File: src/rtl/simon_sound_if.sv
// Colour-select / tone-output bundle between the Simon game FSM and the tone generator.
// The master drives the colour; the slave returns the square wave and the tone in Hz.
interface simon_sound_if;
    logic [3:0] led_color;
    logic       sound;
    logic [9:0] frequency;

    modport master (
        output led_color,
        input  sound,
        input  frequency
    );

    modport slave (
        input  led_color,
        output sound,
        output frequency
    );
endinterface

File: src/rtl/simon_sound.sv
// Simon Says tone generator: a one-hot colour select picks a game tone, and the
// block drives a 50%-duty square wave plus the tone in Hz, both registered.
module simon_sound #(
    parameter int unsigned CLK_HZ   = 100_000_000,
    parameter int unsigned F_GREEN  = 415,
    parameter int unsigned F_RED    = 310,
    parameter int unsigned F_YELLOW = 252,
    parameter int unsigned F_BLUE   = 209
) (
    input  logic         clk_i,
    input  logic         rst_n_i,
    simon_sound_if.slave bus
);

    localparam int unsigned HP_GREEN  = CLK_HZ / (2 * F_GREEN);
    localparam int unsigned HP_RED    = CLK_HZ / (2 * F_RED);
    localparam int unsigned HP_YELLOW = CLK_HZ / (2 * F_YELLOW);
    localparam int unsigned HP_BLUE   = CLK_HZ / (2 * F_BLUE);

    localparam int unsigned HP_MAX_GR = (HP_GREEN > HP_RED) ? HP_GREEN : HP_RED;
    localparam int unsigned HP_MAX_YB = (HP_YELLOW > HP_BLUE) ? HP_YELLOW : HP_BLUE;
    localparam int unsigned HP_MAX    = (HP_MAX_GR > HP_MAX_YB) ? HP_MAX_GR : HP_MAX_YB;
    localparam int unsigned CNT_W     = $clog2(HP_MAX) + 1;

    // Tones must fit the 10-bit Hz output and give at least one cycle per half-period.
    if (F_GREEN == 0 || F_RED == 0 || F_YELLOW == 0 || F_BLUE == 0 ||
        F_GREEN >= 1024 || F_RED >= 1024 || F_YELLOW >= 1024 || F_BLUE >= 1024) begin : g_bad_tone
        $error("simon_sound: every tone must be in 1..1023 Hz");
    end
    if (HP_GREEN == 0 || HP_RED == 0 || HP_YELLOW == 0 || HP_BLUE == 0) begin : g_bad_clk
        $error("simon_sound: CLK_HZ too low for the highest tone");
    end

    typedef enum logic [2:0] {
        TONE_SILENT,
        TONE_GREEN,
        TONE_RED,
        TONE_YELLOW,
        TONE_BLUE
    } tone_e;

    function automatic tone_e decode_color(input logic [3:0] color);
        case (color)
            4'b0001: decode_color = TONE_GREEN;
            4'b0010: decode_color = TONE_RED;
            4'b0100: decode_color = TONE_YELLOW;
            4'b1000: decode_color = TONE_BLUE;
            default: decode_color = TONE_SILENT;
        endcase
    endfunction

    function automatic logic [9:0] tone_hz(input tone_e tone);
        case (tone)
            TONE_GREEN:  tone_hz = 10'(F_GREEN);
            TONE_RED:    tone_hz = 10'(F_RED);
            TONE_YELLOW: tone_hz = 10'(F_YELLOW);
            TONE_BLUE:   tone_hz = 10'(F_BLUE);
            default:     tone_hz = 10'd0;
        endcase
    endfunction

    // Terminal count of the half-period counter; unused while silent.
    function automatic logic [CNT_W-1:0] tone_last(input tone_e tone);
        case (tone)
            TONE_GREEN:  tone_last = CNT_W'(HP_GREEN - 1);
            TONE_RED:    tone_last = CNT_W'(HP_RED - 1);
            TONE_YELLOW: tone_last = CNT_W'(HP_YELLOW - 1);
            TONE_BLUE:   tone_last = CNT_W'(HP_BLUE - 1);
            default:     tone_last = '0;
        endcase
    endfunction

    tone_e            sel_q, sel_d;
    logic [9:0]       freq_q, freq_d;
    logic [CNT_W-1:0] cnt_q, cnt_d;
    logic             sound_q, sound_d;
    logic [CNT_W-1:0] last_cnt;

    always_ff @(posedge clk_i or negedge rst_n_i) begin
        if (!rst_n_i) begin
            sel_q   <= TONE_SILENT;
            freq_q  <= 10'd0;
            cnt_q   <= '0;
            sound_q <= 1'b0;
        end else begin
            sel_q   <= sel_d;
            freq_q  <= freq_d;
            cnt_q   <= cnt_d;
            sound_q <= sound_d;
        end
    end

    // A change of tone restarts the wave from the low phase on the same edge.
    always_comb begin
        sel_d    = decode_color(bus.led_color);
        freq_d   = tone_hz(sel_d);
        last_cnt = tone_last(sel_q);
        cnt_d    = cnt_q;
        sound_d  = sound_q;
        if (freq_d != freq_q) begin
            cnt_d   = '0;
            sound_d = 1'b0;
        end else if (freq_q == 10'd0) begin
            cnt_d   = '0;
            sound_d = 1'b0;
        end else if (cnt_q == last_cnt) begin
            cnt_d   = '0;
            sound_d = ~sound_q;
        end else begin
            cnt_d   = cnt_q + 1'b1;
        end
    end

    assign bus.sound     = sound_q;
    assign bus.frequency = freq_q;

endmodule

File: src/flat_wrapper.sv
// flat-port wrapper written by rule: the top's interface ports become plain ports
module simon_sound_flat 
#(
    parameter int unsigned CLK_HZ   = 100_000_000,
    parameter int unsigned F_GREEN  = 415,
    parameter int unsigned F_RED    = 310,
    parameter int unsigned F_YELLOW = 252,
    parameter int unsigned F_BLUE   = 209
)
  (clk_i, rst_n_i, bus_led_color, bus_sound, bus_frequency);
  simon_sound_if bus_i ();
  input  logic clk_i;
  input  logic rst_n_i;
  input wire logic [$bits(bus_i.led_color)-1:0] bus_led_color;
  output wire logic [$bits(bus_i.sound)-1:0] bus_sound;
  output wire logic [$bits(bus_i.frequency)-1:0] bus_frequency;
  assign bus_i.led_color = bus_led_color;
  assign bus_sound = bus_i.sound;
  assign bus_frequency = bus_i.frequency;
  simon_sound #(.CLK_HZ(CLK_HZ), .F_GREEN(F_GREEN), .F_RED(F_RED), .F_YELLOW(F_YELLOW), .F_BLUE(F_BLUE)) u_core (.clk_i(clk_i), .rst_n_i(rst_n_i), .bus(bus_i));
endmodule
File: config.mk
export PLATFORM = asap7
export DESIGN_NAME = simon_sound_flat
export DESIGN_NICKNAME = d
export VERILOG_FILES = /design/src/rtl/simon_sound_if.sv /design/src/rtl/simon_sound.sv /design/src/flat_wrapper.sv
export SDC_FILE = /design/constraint.sdc
export NUM_CORES = 1
export LEC_CHECK = 0
export BUFFER_PORTS_ARGS = -buffer_cell BUFx3_ASAP7_75t_R
export CORE_AREA = 1 1 8.5 8.7
export CORNER = WC
export CTS_BUF_LIST = BUFx4_ASAP7_75t_R BUFx8_ASAP7_75t_R
export DETAILED_ROUTE_END_ITERATION = 8
export DIE_AREA = 0 0 9.5 9.7
export PLACE_DENSITY = 0.76
export SLEW_MARGIN = 30
export SYNTH_ARGS = -nofsm -noshare
export SYNTH_HDL_FRONTEND = slang
export SYNTH_SLANG_ARGS = --single-unit
export TNS_END_PERCENT = 10
File: constraint.sdc
# times in ps, capacitances in fF
create_clock -name clk_i -period 570 [get_ports clk_i]
set_clock_uncertainty 5 [all_clocks]
set_input_delay 171 -clock clk_i [delete_from_list [all_inputs] [get_ports clk_i]]
set_output_delay 171 -clock clk_i [all_outputs]
set_load 5 [all_outputs]
---- After elaboration in Yosys (flattened, before gate mapping) ----
Cells that the tools add are included.
operators by class
  multiplexer cells ....................... 9
  equal/unequal tests ..................... 14
  multipliers ............................. 0
  $lt $le $gt $ge ......................... 0
  shift operators ......................... 0
  reductions and logical operators ........ 2
  div/mod/pow operators ................... 0
  add/sub/neg operators ................... 1
  bitwise operators ....................... 1
operators by type and width
  operator                                       count
  one-hot mux 18 bit (4 select lines)            1
  two-way mux 19 bit                             3
  one-hot mux 9 bit (4 select lines)             1
  adder 19 x 1 -> 19 bit, second input constant  1
  == test 19 x 18 -> 1 bit                       1
  == test 3 x 2 -> 1 bit, second input constant  4
  one-hot mux 3 bit (4 select lines)             1
  zero test 10 bit                               1
  inequality test 9 bit                          1
  == test 3 x 1 -> 1 bit, second input constant  2
  == test 3 bit, second input constant           2
  == test 4 x 1 -> 1 bit, second input constant  1
  == test 4 x 2 -> 1 bit, second input constant  1
  == test 4 x 3 -> 1 bit, second input constant  1
  == test 4 bit, second input constant           1
  two-way mux 1 bit                              3
  nonzero test 3 bit                             1
  inverter 1 bit                                 1
storage, ports and cells
  memory bits (read-only) ................. 0
  bits of input ports ..................... 6
  register bits after elaboration ......... 32
  memories ................................ 0
  memory bits (writable) .................. 0
  bits in latches ......................... 0
  output and inout port bits .............. 11

---- Logic depth before layout (Yosys ltp) ----
Gate-level depths: netlist of run 1.
  word-level depth ........................ 6
  gate-level depth with buffers ........... 9

---- Least setup slack after synthesis of run 1 ----
OpenSTA, ideal clock, no wires.
  path type ............................... reg-to-reg
  start ................................... reg u_core.cnt_q[1]
  end ..................................... reg u_core.cnt_q[18]
  library setup time ...................... 33.3 ps
  arrival time ............................ 553.3 ps
  slack ................................... -21.6 ps
  cell stages (with the launch flop) ...... 8
  cells stage by stage .................... DFFASRHQNx1 BUFx3 OR5x1 OR5x1 OR5x1 OR4x1 XOR2x2 AND2x4
on the way
  word-level cells in the longest chain between the ends .. 4
RTL lines
  what                                                                line                                    text
  from (decl)                                                         simon_sound.sv:75                       logic [CNT_W-1:0] cnt_q, cnt_d;
  from (signal assigned)                                              simon_sound.sv:88                       cnt_q <= cnt_d;
  adder 19 x 1 -> 19 bit or == test 19 x 18 -> 1 bit (tied branches)  simon_sound.sv:110, simon_sound.sv:106
  two-way mux 19 bit (*)                                              simon_sound.sv:106                      end else if (cnt_q == last_cnt) begin
  two-way mux 19 bit (*)                                              simon_sound.sv:103                      end else if (freq_q == 10'd0) begin
  two-way mux 19 bit (*)                                              simon_sound.sv:100                      if (freq_d != freq_q) begin
  net u_core.cnt_d[18]                                                simon_sound.sv:75
The timed path passes the listed nets; every way through them passes the cells marked *.
A chain may end at the register's enable or synchronous reset.

---- Worst setup path in the final report of run 1 ----
  start ................................... reg u_core.sel_q[0]
  end ..................................... reg u_core.cnt_q[14]
on the way
  word-level cells in the longest chain between the ends .. 6
RTL lines
  what                                     line                text
  from (decl)                              simon_sound.sv:73   tone_e sel_q, sel_d;
  from (signal assigned)                   simon_sound.sv:86   sel_q <= sel_d;
  == test 3 bit (tied with other cells)    simon_sound.sv:64   case (tone)
  one-hot mux 18 bit (4 select lines) (*)  simon_sound.sv:64
  == test 19 x 18 -> 1 bit (*)             simon_sound.sv:106
  two-way mux 19 bit (*)                   simon_sound.sv:106
  two-way mux 19 bit (*)                   simon_sound.sv:103
  two-way mux 19 bit (*)                   simon_sound.sv:100
  net u_core.cnt_d[14]                     simon_sound.sv:75
Marks and branches as above.

==> results of run 1 <==
## metal layers
metal / global-route usage, % / wire, um / share of wire [%] / up-vias
M1: - / - / - / 876
M4: 2.21 / 40 / 7.4 / 18
M2: 18.9 / 214 / 39 / 1260
M7: 0 / 0 / 0 / -
M3: 14.7 / 273 / 50 / 103
M6: 0 / 0 / 0 / 0
M5: 2.02 / 14 / 2.6 / 0
## sequential cells by signal, summed over array words and instances, names as in the netlist
name and count:
u_core.bus.frequency 6, u_core.sel_q 3, u_core.bus.sound 1, u_core.cnt_q 19
## metrics by stage
| stage | total power [uW] | utilization, % |
|---|---|---|
| 2_1_floorplan | 51.6 | - |
| 3_3_place_gp | 57.0 | 62.7 |
| 3_5_place_dp | 57.2 | 62.7 |
| 4_1_cts | 92.8 | 64.2 |
| 5_1_grt | 95.8 | 64.2 |
| 6_report | 92.5 | 64.2 |
## layout by cell type, fill, tap and decap left out, types with 7 or more instances in the layout
master	n
AND4x1	14
NOR2x1	9
NAND2x1	13
OAI21x1	9
BUFx3	17
DFFASRHQNx1	29
AND3x1	21
BUFx2	24
XOR2x2	11
INVx1	19
TIEHIx1	29
XNOR2x2	7
AO21x1	13
OR3x1	11
## power by group
part	internal, uW	total [uW]	switching [uW]
sequential	28.4	29.6	1.23
combinational	11.9	26.9	14.7
clock	18.2	35.9	17.7
## worst max-delay path: cells and delay by family, from the launching register on
family	cells	cell delay (ps)
DFF	1	143
xor gates and xnor gates	1	64
AOI/OAI and AO/OA	2	80
and+or+nand+nor	3	247
## cell families after synthesis
group | share of synthesized area, %
simple gates | 30.4
buf+inv | 7.83
compound gates | 15.3
flops | 36.2
xor+xnor | 9.51
other cells | 0.288
fa+ha+maj | 0.432
## final timing paths
check / from / to / slack (ps) / depth (start not counted)
worst min register to register: u_core.cnt_q[4] / u_core.cnt_q[4] / 107 / 2
max in group asynchronous: rst_n_i / u_core.bus.frequency[2] / 424 / 1
worst max-delay path: u_core.sel_q[0] / u_core.cnt_q[14] / 20 / 6
min in group clk_i: u_core.cnt_q[4] / u_core.cnt_q[4] / 107 / 2
worst max register to register: u_core.sel_q[0] / u_core.cnt_q[14] / 20 / 6
worst min-delay path: rst_n_i / u_core.cnt_q[15] / 100 / 1
## cell type report
cell class | count | area [um2] | share of cell area [%]
inverter | 21 | 0.962 | 2.66
clock buffer | 6 | 0.685 | 1.90
clock inverter | 2 | 0.160 | 0.444
tie | 30 | 1.31 | 3.63
multi-input combinational | 155 | 16.9 | 46.7
sequential | 29 | 11.0 | 30.4
timing repair buffer | 43 | 3.53 | 9.76
tap | 56 | 1.63 | 4.52
==> metrics.txt, run 1 <==
core area 56.3 um2; Total GRT Usage 7.71%; top_reg_cell synth DFFASRHQNx1; crit share post-route 96.5%; sequential element share of the synthesized area 36.2%; clock-pin slew on the worst setup and hold paths 31 ps; final hold violations 0; antenna cells 0; first-pass GRT wire length 925 um; Crit Path Category reg2reg; fin worst setup slack 20.2 ps; status finished, final reports clean; Pwr Density 2560 nW/um2; Chip Width 9.50 um; Starting Density 53.9%; Syn. warnings 1; Area contributors post-synth DFFASRHQNx1 36%, AND3x1 6.1%, XOR2x2 5.8%; DIE HEIGHT 9.70 um; min Tclk post-route 550 ps; pre-CTS setup slack -13.7 ps; Arr. time, crit path 618 ps; Netlist cell types 34; most frequent cell after synthesis DFFASRHQNx1; fmax 1820 MHz; largest net degree at the start of global routing 30; vias 2257; max-cap violation count 0; RSZ-0062 raised after global routing false; Max IR drop VDD 781 uV; Critical Path Max Stage Delay 143 ps; worst hold-check slack 100 ps; Post-synth top cells 29 x DFFASRHQNx1, 21 x AND3x1, 19 x INVx1; Slowest-stage cell, CP DFFASRHQNx1; critical path cell sequence XOR2x2 > AO21x1 > AO22x1 > OR5x1 > OR4x1 > AND4x1; Num CTS Buffers 5; Mapped Cells 226; share of layout cells above drive strength 1 32.5%; Clk Latency, worst-skew pair 79 ps; clk sink count 29; CP Launch Type flip-flop; DR iter-0 viols 29; slew margin rel. 46.1%; DRC 0; Final Max Tran Viols 0; num rows 28; clk buf depth 2; DR pass1 iterations 4; antenna-violating nets left 0; worst slew pin tran 172 ps; FFs w/ async S/R, synth 100%; post-route cell area 36.2 um2; CTS root buf BUFx4; Setup Buffers After CTS 0; final wirelength 543 um; Finish-stage setup viols 0; Setup TNS 0 ps; CP Max Fanout 15; routed wire length per instance 1.59 um; leading area contributor after synthesis DFFASRHQNx1; dpl hpwl 412 um; TritonCTS clock tree done; Area Growth Syn to Fin 19.2%; vias in the first global route 2112; placed instance area 35.3 um2; Hold Path Class in2async; Data required, critical path 638 ps; vias per inst 6.60; Leak 0.387 uW; final-layout fill cell count 336; number of synthesized register bits 29; # IOs 17; cell area after synthesis 30.3 um2; Post-Place Cells 334; Finished Layout Cells 342; GRT overflow 0; die area 92.2 um2; Placer Congestion 0.548; Post-CTS Resized 0; H-Tree Depth 2; CP Capture Type flip-flop; number of port buffers 15; top cell type's share of synthesized area 36.2%; CTS Hold Buffers Added 0; Avg Inst Size Synth 0.134 um2; Final Net Count 291
Power figures use the tool's default switching activity.
==> run 2: changes to the inputs <==
==> constraint.sdc (replaced) <==
# times in ps, capacitances in fF
create_clock -name clk_i -period 570 [get_ports clk_i]
set_clock_uncertainty 5 [all_clocks]
set_input_delay 114 -clock clk_i [delete_from_list [all_inputs] [get_ports clk_i]]
set_output_delay 114 -clock clk_i [all_outputs]
set_load 5 [all_outputs]
==> run 2 against run 1 <==
Net effect: first-iteration DRC count grew 21%; clock-buffer cell count did not move; via count about the same; non-clock buffer count decreased by 14; fmax is 1.5% higher; combinational power down 5%; flip-flop and latch count unchanged; final area decreased by 3.3%; worst hold slack got worse by 56 ps; routed wire length up 0.37%; critical path depth did not move; core utilization is 2.1 points lower; critical endpoint is now u_core.cnt_q[17]; largest cell class unchanged; largest power group unchanged.
==> metrics.txt, run 2 (synthesis results as in run 1) <==
dpl hpwl 407 um (was 412 um); pre-CTS setup slack 31.0 ps (was -13.7 ps); max-cap violation count 0 (unchanged); CTS root buf BUFx4 (unchanged); antenna cells 0 (unchanged); number of port buffers 15 (unchanged); Finish-stage setup viols 0 (unchanged); die area 92.2 um2 (unchanged); Area Growth Syn to Fin 15.3% (was 19.2%); Starting Density 53.9% (unchanged); DIE HEIGHT 9.70 um (unchanged); CTS Hold Buffers Added 0 (unchanged); vias per inst 6.89 (was 6.60); core area 56.3 um2 (unchanged); Max IR drop VDD 702 uV (was 781 uV); Data required, critical path 638 ps (about the same); Reg with most FFs u_core.cnt_q (unchanged); num rows 28 (unchanged); CP Max Fanout 15 (unchanged); Num CTS Buffers 5 (unchanged); Post-CTS Resized 0 (unchanged); H-Tree Depth 2 (unchanged); clk buf depth 2 (unchanged); Total GRT Usage 7.47% (was 7.71%); clk sink count 29 (unchanged); Arr. time, crit path 610 ps (was 618 ps); max reg flops 19 (unchanged); Crit Path Category reg2reg (unchanged); vias 2259 (was 2257); routed wire length per instance 1.66 um (was 1.59 um); Chip Width 9.50 um (unchanged); share of layout cells above drive strength 1 29.0% (was 32.5%); Hold Path Class in2async (unchanged); clock-pin slew on the worst setup and hold paths 31 ps (about the same); Leak 0.366 uW (was 0.387 uW); Placer Congestion 0.542 (was 0.548); fmax 1850 MHz (was 1820 MHz); antenna-violating nets left 0 (unchanged); Final Max Tran Viols 0 (unchanged); CP Capture Type flip-flop (unchanged); vias in the first global route 2056 (was 2112); fin worst setup slack 28.2 ps (was 20.2 ps); DRC 0 (unchanged); first-pass GRT wire length 909 um (was 925 um); slew margin rel. 48.6% (was 46.1%); largest net degree at the start of global routing 30 (unchanged); final hold violations 0 (unchanged); RSZ-0062 raised after global routing false (unchanged); # IOs 17 (unchanged); final wirelength 545 um (was 543 um); Setup Buffers After CTS 0 (unchanged); worst r2r path cells 6 (unchanged); CP Launch Type flip-flop (unchanged); Clk Latency, worst-skew pair 78 ps (was 79 ps); Pwr Density 2600 nW/um2 (was 2560 nW/um2); DR iter-0 viols 35 (was 29); TritonCTS clock tree done (unchanged); Setup TNS 0 ps (unchanged); min Tclk post-route 542 ps (was 550 ps); Final Net Count 277 (was 291); crit share post-route 95.0% (was 96.5%); DR pass1 iterations 4 (unchanged); GRT overflow 0 (unchanged); worst slew pin tran 164 ps (was 172 ps); worst hold-check slack 43.7 ps (was 100 ps); commonest non-fill, non-tap cells in the layout 29 x DFFASRHQNx1, 29 x TIEHIx1, 21 x AND3x1, 19 x INVx1, 16 x BUFx3 (was 29 x DFFASRHQNx1, 29 x TIEHIx1, 24 x BUFx2, 21 x AND3x1, 19 x INVx1); status finished, final reports clean (unchanged)
## run 2: cell count changes in the layout (fill, tap and decap cells not counted), sizes merged
cell	delta
BUF	-14
## run 2: worst paths after layout
kind                                        from                 endpoint  slack, ps
worst max-delay path             u_core.sel_q[2]         u_core.cnt_q[17]         28
worst min-delay path                     rst_n_i         u_core.cnt_q[15]         44
worst max register to register   u_core.sel_q[2]         u_core.cnt_q[17]         28
worst min register to register   u_core.cnt_q[6]          u_core.cnt_q[6]        109
max in group asynchronous                rst_n_i  u_core.bus.frequency[7]        478
min in group clk_i              bus_led_color[3]          u_core.sel_q[2]         71
## run 2: final cells by class
class	instances	area (um2)
clock buffer	6	0.685
clock inverter	2	0.160
fill	312	21.4
inverter	21	0.962
multi-input combinational	155	16.9
sequential	29	11.0
tap	56	1.63
tie	30	1.31
timing repair buffer	29	2.35
## run 2: power by group
part,switching (uW),internal [uW],total (uW)
combinational,14.5,10.7,25.5
clock,17.5,18.2,35.8
sequential,1.26,28.4,29.7
## run 2: stage by stage
stage	cell area [um2]	std cells	utilization [%]	total power, uW
2_1_floorplan	31.6	254	-	51.6
5_1_grt	35.0	328	62.1	93.8
4_1_cts	35.0	328	62.1	91.1
3_5_place_dp	34.1	320	60.6	55.7
3_3_place_gp	34.1	320	60.6	55.5
6_report	35.0	328	62.1	90.9
## run 2: worst max-delay path, cell delays in order (launching register included)
cell and delay (ps):
DFFASRHQNx1 101, BUFx2 71, AND3x1 53, XNOR2x2 54, OR5x1 80, OR4x1 118, AND4x1 52
## run 2: routing by layer
layer / routed length (um) / track usage (%) / vias up
M1: - / - / 848
M2: 206 / 17.4 / 1249
M3: 275 / 14.9 / 143
M4: 48 / 2.03 / 19
M5: 14 / 2.07 / 0
M6: 0 / 0 / 0
M7: 0 / 0 / -
==> run 3: changes to the inputs <==
clock period = 449 ps   (was 570 ps; I/O delays follow)
==> run 3 against run 2 <==
Net effect: the run now ends with negative setup slack unresolved; die area stayed put; non-clock buffer count is 45 higher; sequential power is 26% higher; sequential share of layout area is 3.0 points lower; cell count is 14% higher; core utilization is 6.5 points higher; critical path depth stayed put; global-route usage is 0.71 points higher; clock power is 23% higher; worst hold slack worse by 25 ps; via count is 9.1% higher; largest cell class unchanged.
==> metrics.txt, run 3 (synthesis results as in run 1) <==
status finished, violations left (was finished, final reports clean); failing checks negative setup slack; GRT overflow 0 (unchanged); CP Capture Type flip-flop (unchanged); fin worst setup slack -51.7 ps (was 28.2 ps); die area 92.2 um2 (unchanged); commonest non-fill, non-tap cells in the layout 43 x BUFx2, 29 x BUFx3, 29 x DFFASRHQNx1, 29 x TIEHIx1, 21 x AND3x1 (was 29 x DFFASRHQNx1, 29 x TIEHIx1, 21 x AND3x1, 19 x INVx1, 16 x BUFx3); most common cell after layout, fill and taps aside BUFx2; antenna-violating nets left 0 (unchanged); DRC 0 (unchanged); clock-pin slew on the worst setup and hold paths 29 ps (was 31 ps); Final Max Tran Viols 0 (unchanged); final wirelength 609 um (was 545 um); Leak 0.442 uW (was 0.366 uW); clk sink count 29 (unchanged); Hold Path Class in2async (unchanged); vias 2465 (was 2259); CP Launch Type flip-flop (unchanged); dpl hpwl 456 um (was 407 um); number of port buffers 15 (unchanged); num rows 28 (unchanged); post-route cell area 38.7 um2 (was 35.0 um2); crit share post-route 112% (was 95.0%); share of layout cells above drive strength 1 39.4% (was 29.0%); Starting Density 53.9% (unchanged); Pwr Density 3110 nW/um2 (was 2600 nW/um2); worst slew pin tran 141 ps (was 164 ps); Reg with most FFs u_core.cnt_q (unchanged); vias per inst 6.61 (was 6.89); placed instance area 37.4 um2 (was 34.1 um2); Setup TNS -607 ps (was 0 ps); Crit Path Category reg2reg (unchanged); Final Net Count 323 (was 277); clk buf depth 2 (unchanged); Total GRT Usage 8.18% (was 7.47%); Area Growth Syn to Fin 27.4% (was 15.3%); final hold violations 0 (unchanged); Placer Congestion 0.561 (was 0.542); Max IR drop VDD 924 uV (was 702 uV); fmax 2000 MHz (was 1850 MHz); min Tclk post-route 501 ps (was 542 ps); max-cap violation count 0 (unchanged); antenna cells 0 (unchanged); Data required, critical path 493 ps (was 638 ps); DR pass1 iterations 2 (was 4); CP Max Fanout 3 (was 15); CTS Hold Buffers Added 0 (unchanged); Chip Width 9.50 um (unchanged); vias in the first global route 2248 (was 2056); Finish-stage setup viols 20 (was 0); Num CTS Buffers 5 (unchanged); routed wire length per instance 1.63 um (was 1.66 um); CTS root buf BUFx4 (unchanged); Clk Latency, worst-skew pair 77 ps (was 78 ps); largest net degree at the start of global routing 30 (unchanged); TritonCTS clock tree done (unchanged); core area 56.3 um2 (unchanged); pre-CTS setup slack -70.2 ps (was 31.0 ps); first-pass GRT wire length 978 um (was 909 um); worst hold-check slack 18.6 ps (was 43.7 ps); Arr. time, crit path 545 ps (was 610 ps); DR iter-0 viols 44 (was 35); slew margin rel. 55.9% (was 48.6%); RSZ-0062 raised after global routing true (was false); DIE HEIGHT 9.70 um (unchanged); H-Tree Depth 2 (unchanged); max reg flops 19 (unchanged); # IOs 17 (unchanged)
run 3: cell count changes in the layout (fill, tap and decap cells not counted):
| cell | before | now |
|---|---|---|
| BUFx2 | 13 | 43 |
| BUFx3 | 16 | 29 |
| BUFx6f | 0 | 2 |
| AO22x1 | 2 | 1 |
| AO22x2 | 0 | 1 |
| BUFx4 | 5 | 6 |
| INVx2 | 2 | 1 |
| INVx5 | 1 | 0 |
| OA211x2 | 4 | 5 |
run 3: layout make-up:
type	count	area, um2
timing repair buffer	74	5.96
tie	30	1.31
fill	313	17.7
tap	56	1.63
inverter	21	0.962
clock buffer	7	0.787
multi-input combinational	156	17.0
sequential	29	11.0
run 3: report_power, final:
part	internal, uW	total, uW	switching (uW)
Combinational	18.0	38.7	20.3
Clock	24.6	44.2	19.7
Sequential	36.0	37.3	1.16
run 3: per-stage QoR:
step	std cells	utilization [%]	total power [uW]
floorplan	254	-	65.4
global route	373	68.6	124
detailed placement	361	66.3	75.7
finish	373	68.6	120
CTS	371	68.2	119
global placement	361	66.3	75.4
run 3: final timing paths:
path                                        from                       to  slack [ps]  cells past startpoint
worst max register to register   u_core.cnt_q[2]         u_core.cnt_q[18]         -52                      6
worst max-delay path             u_core.cnt_q[2]         u_core.cnt_q[18]         -52                      6
worst min-delay path                     rst_n_i         u_core.cnt_q[11]          19                      1
min in group clk_i              bus_led_color[1]  u_core.bus.frequency[7]          67                      3
max in group asynchronous                rst_n_i          u_core.sel_q[1]         379                      1
worst min register to register  u_core.bus.sound         u_core.bus.sound         118                      3
run 3: per-layer routing:
layer	wire length, um	part of all wire (%)	vias up	GRT usage [%]
M1	-	-	942	-
M7	0	0	-	0
M2	214	35	1333	18.3
M5	17	2.8	0	2.79
M6	0	0	0	0
M4	70	11	20	2.43
M3	307	50	170	16.3
run 3: worst max-delay path, stage by stage (launching register included):
cell	delay, ps
DFFASRHQNx1	95
OR5x1	82
OR5x1	72
OR5x1	75
OR4x1	64
XOR2x2	54
AND2x4	26
run 3: what timing repair did:
action                                  4_1_cts  5_1_grt
gates resized for setup                       2        4
endpoints found under the setup margin       20       20
pin swaps                                     8        6
setup buffers                                 3        1
gates cloned                                  0        1
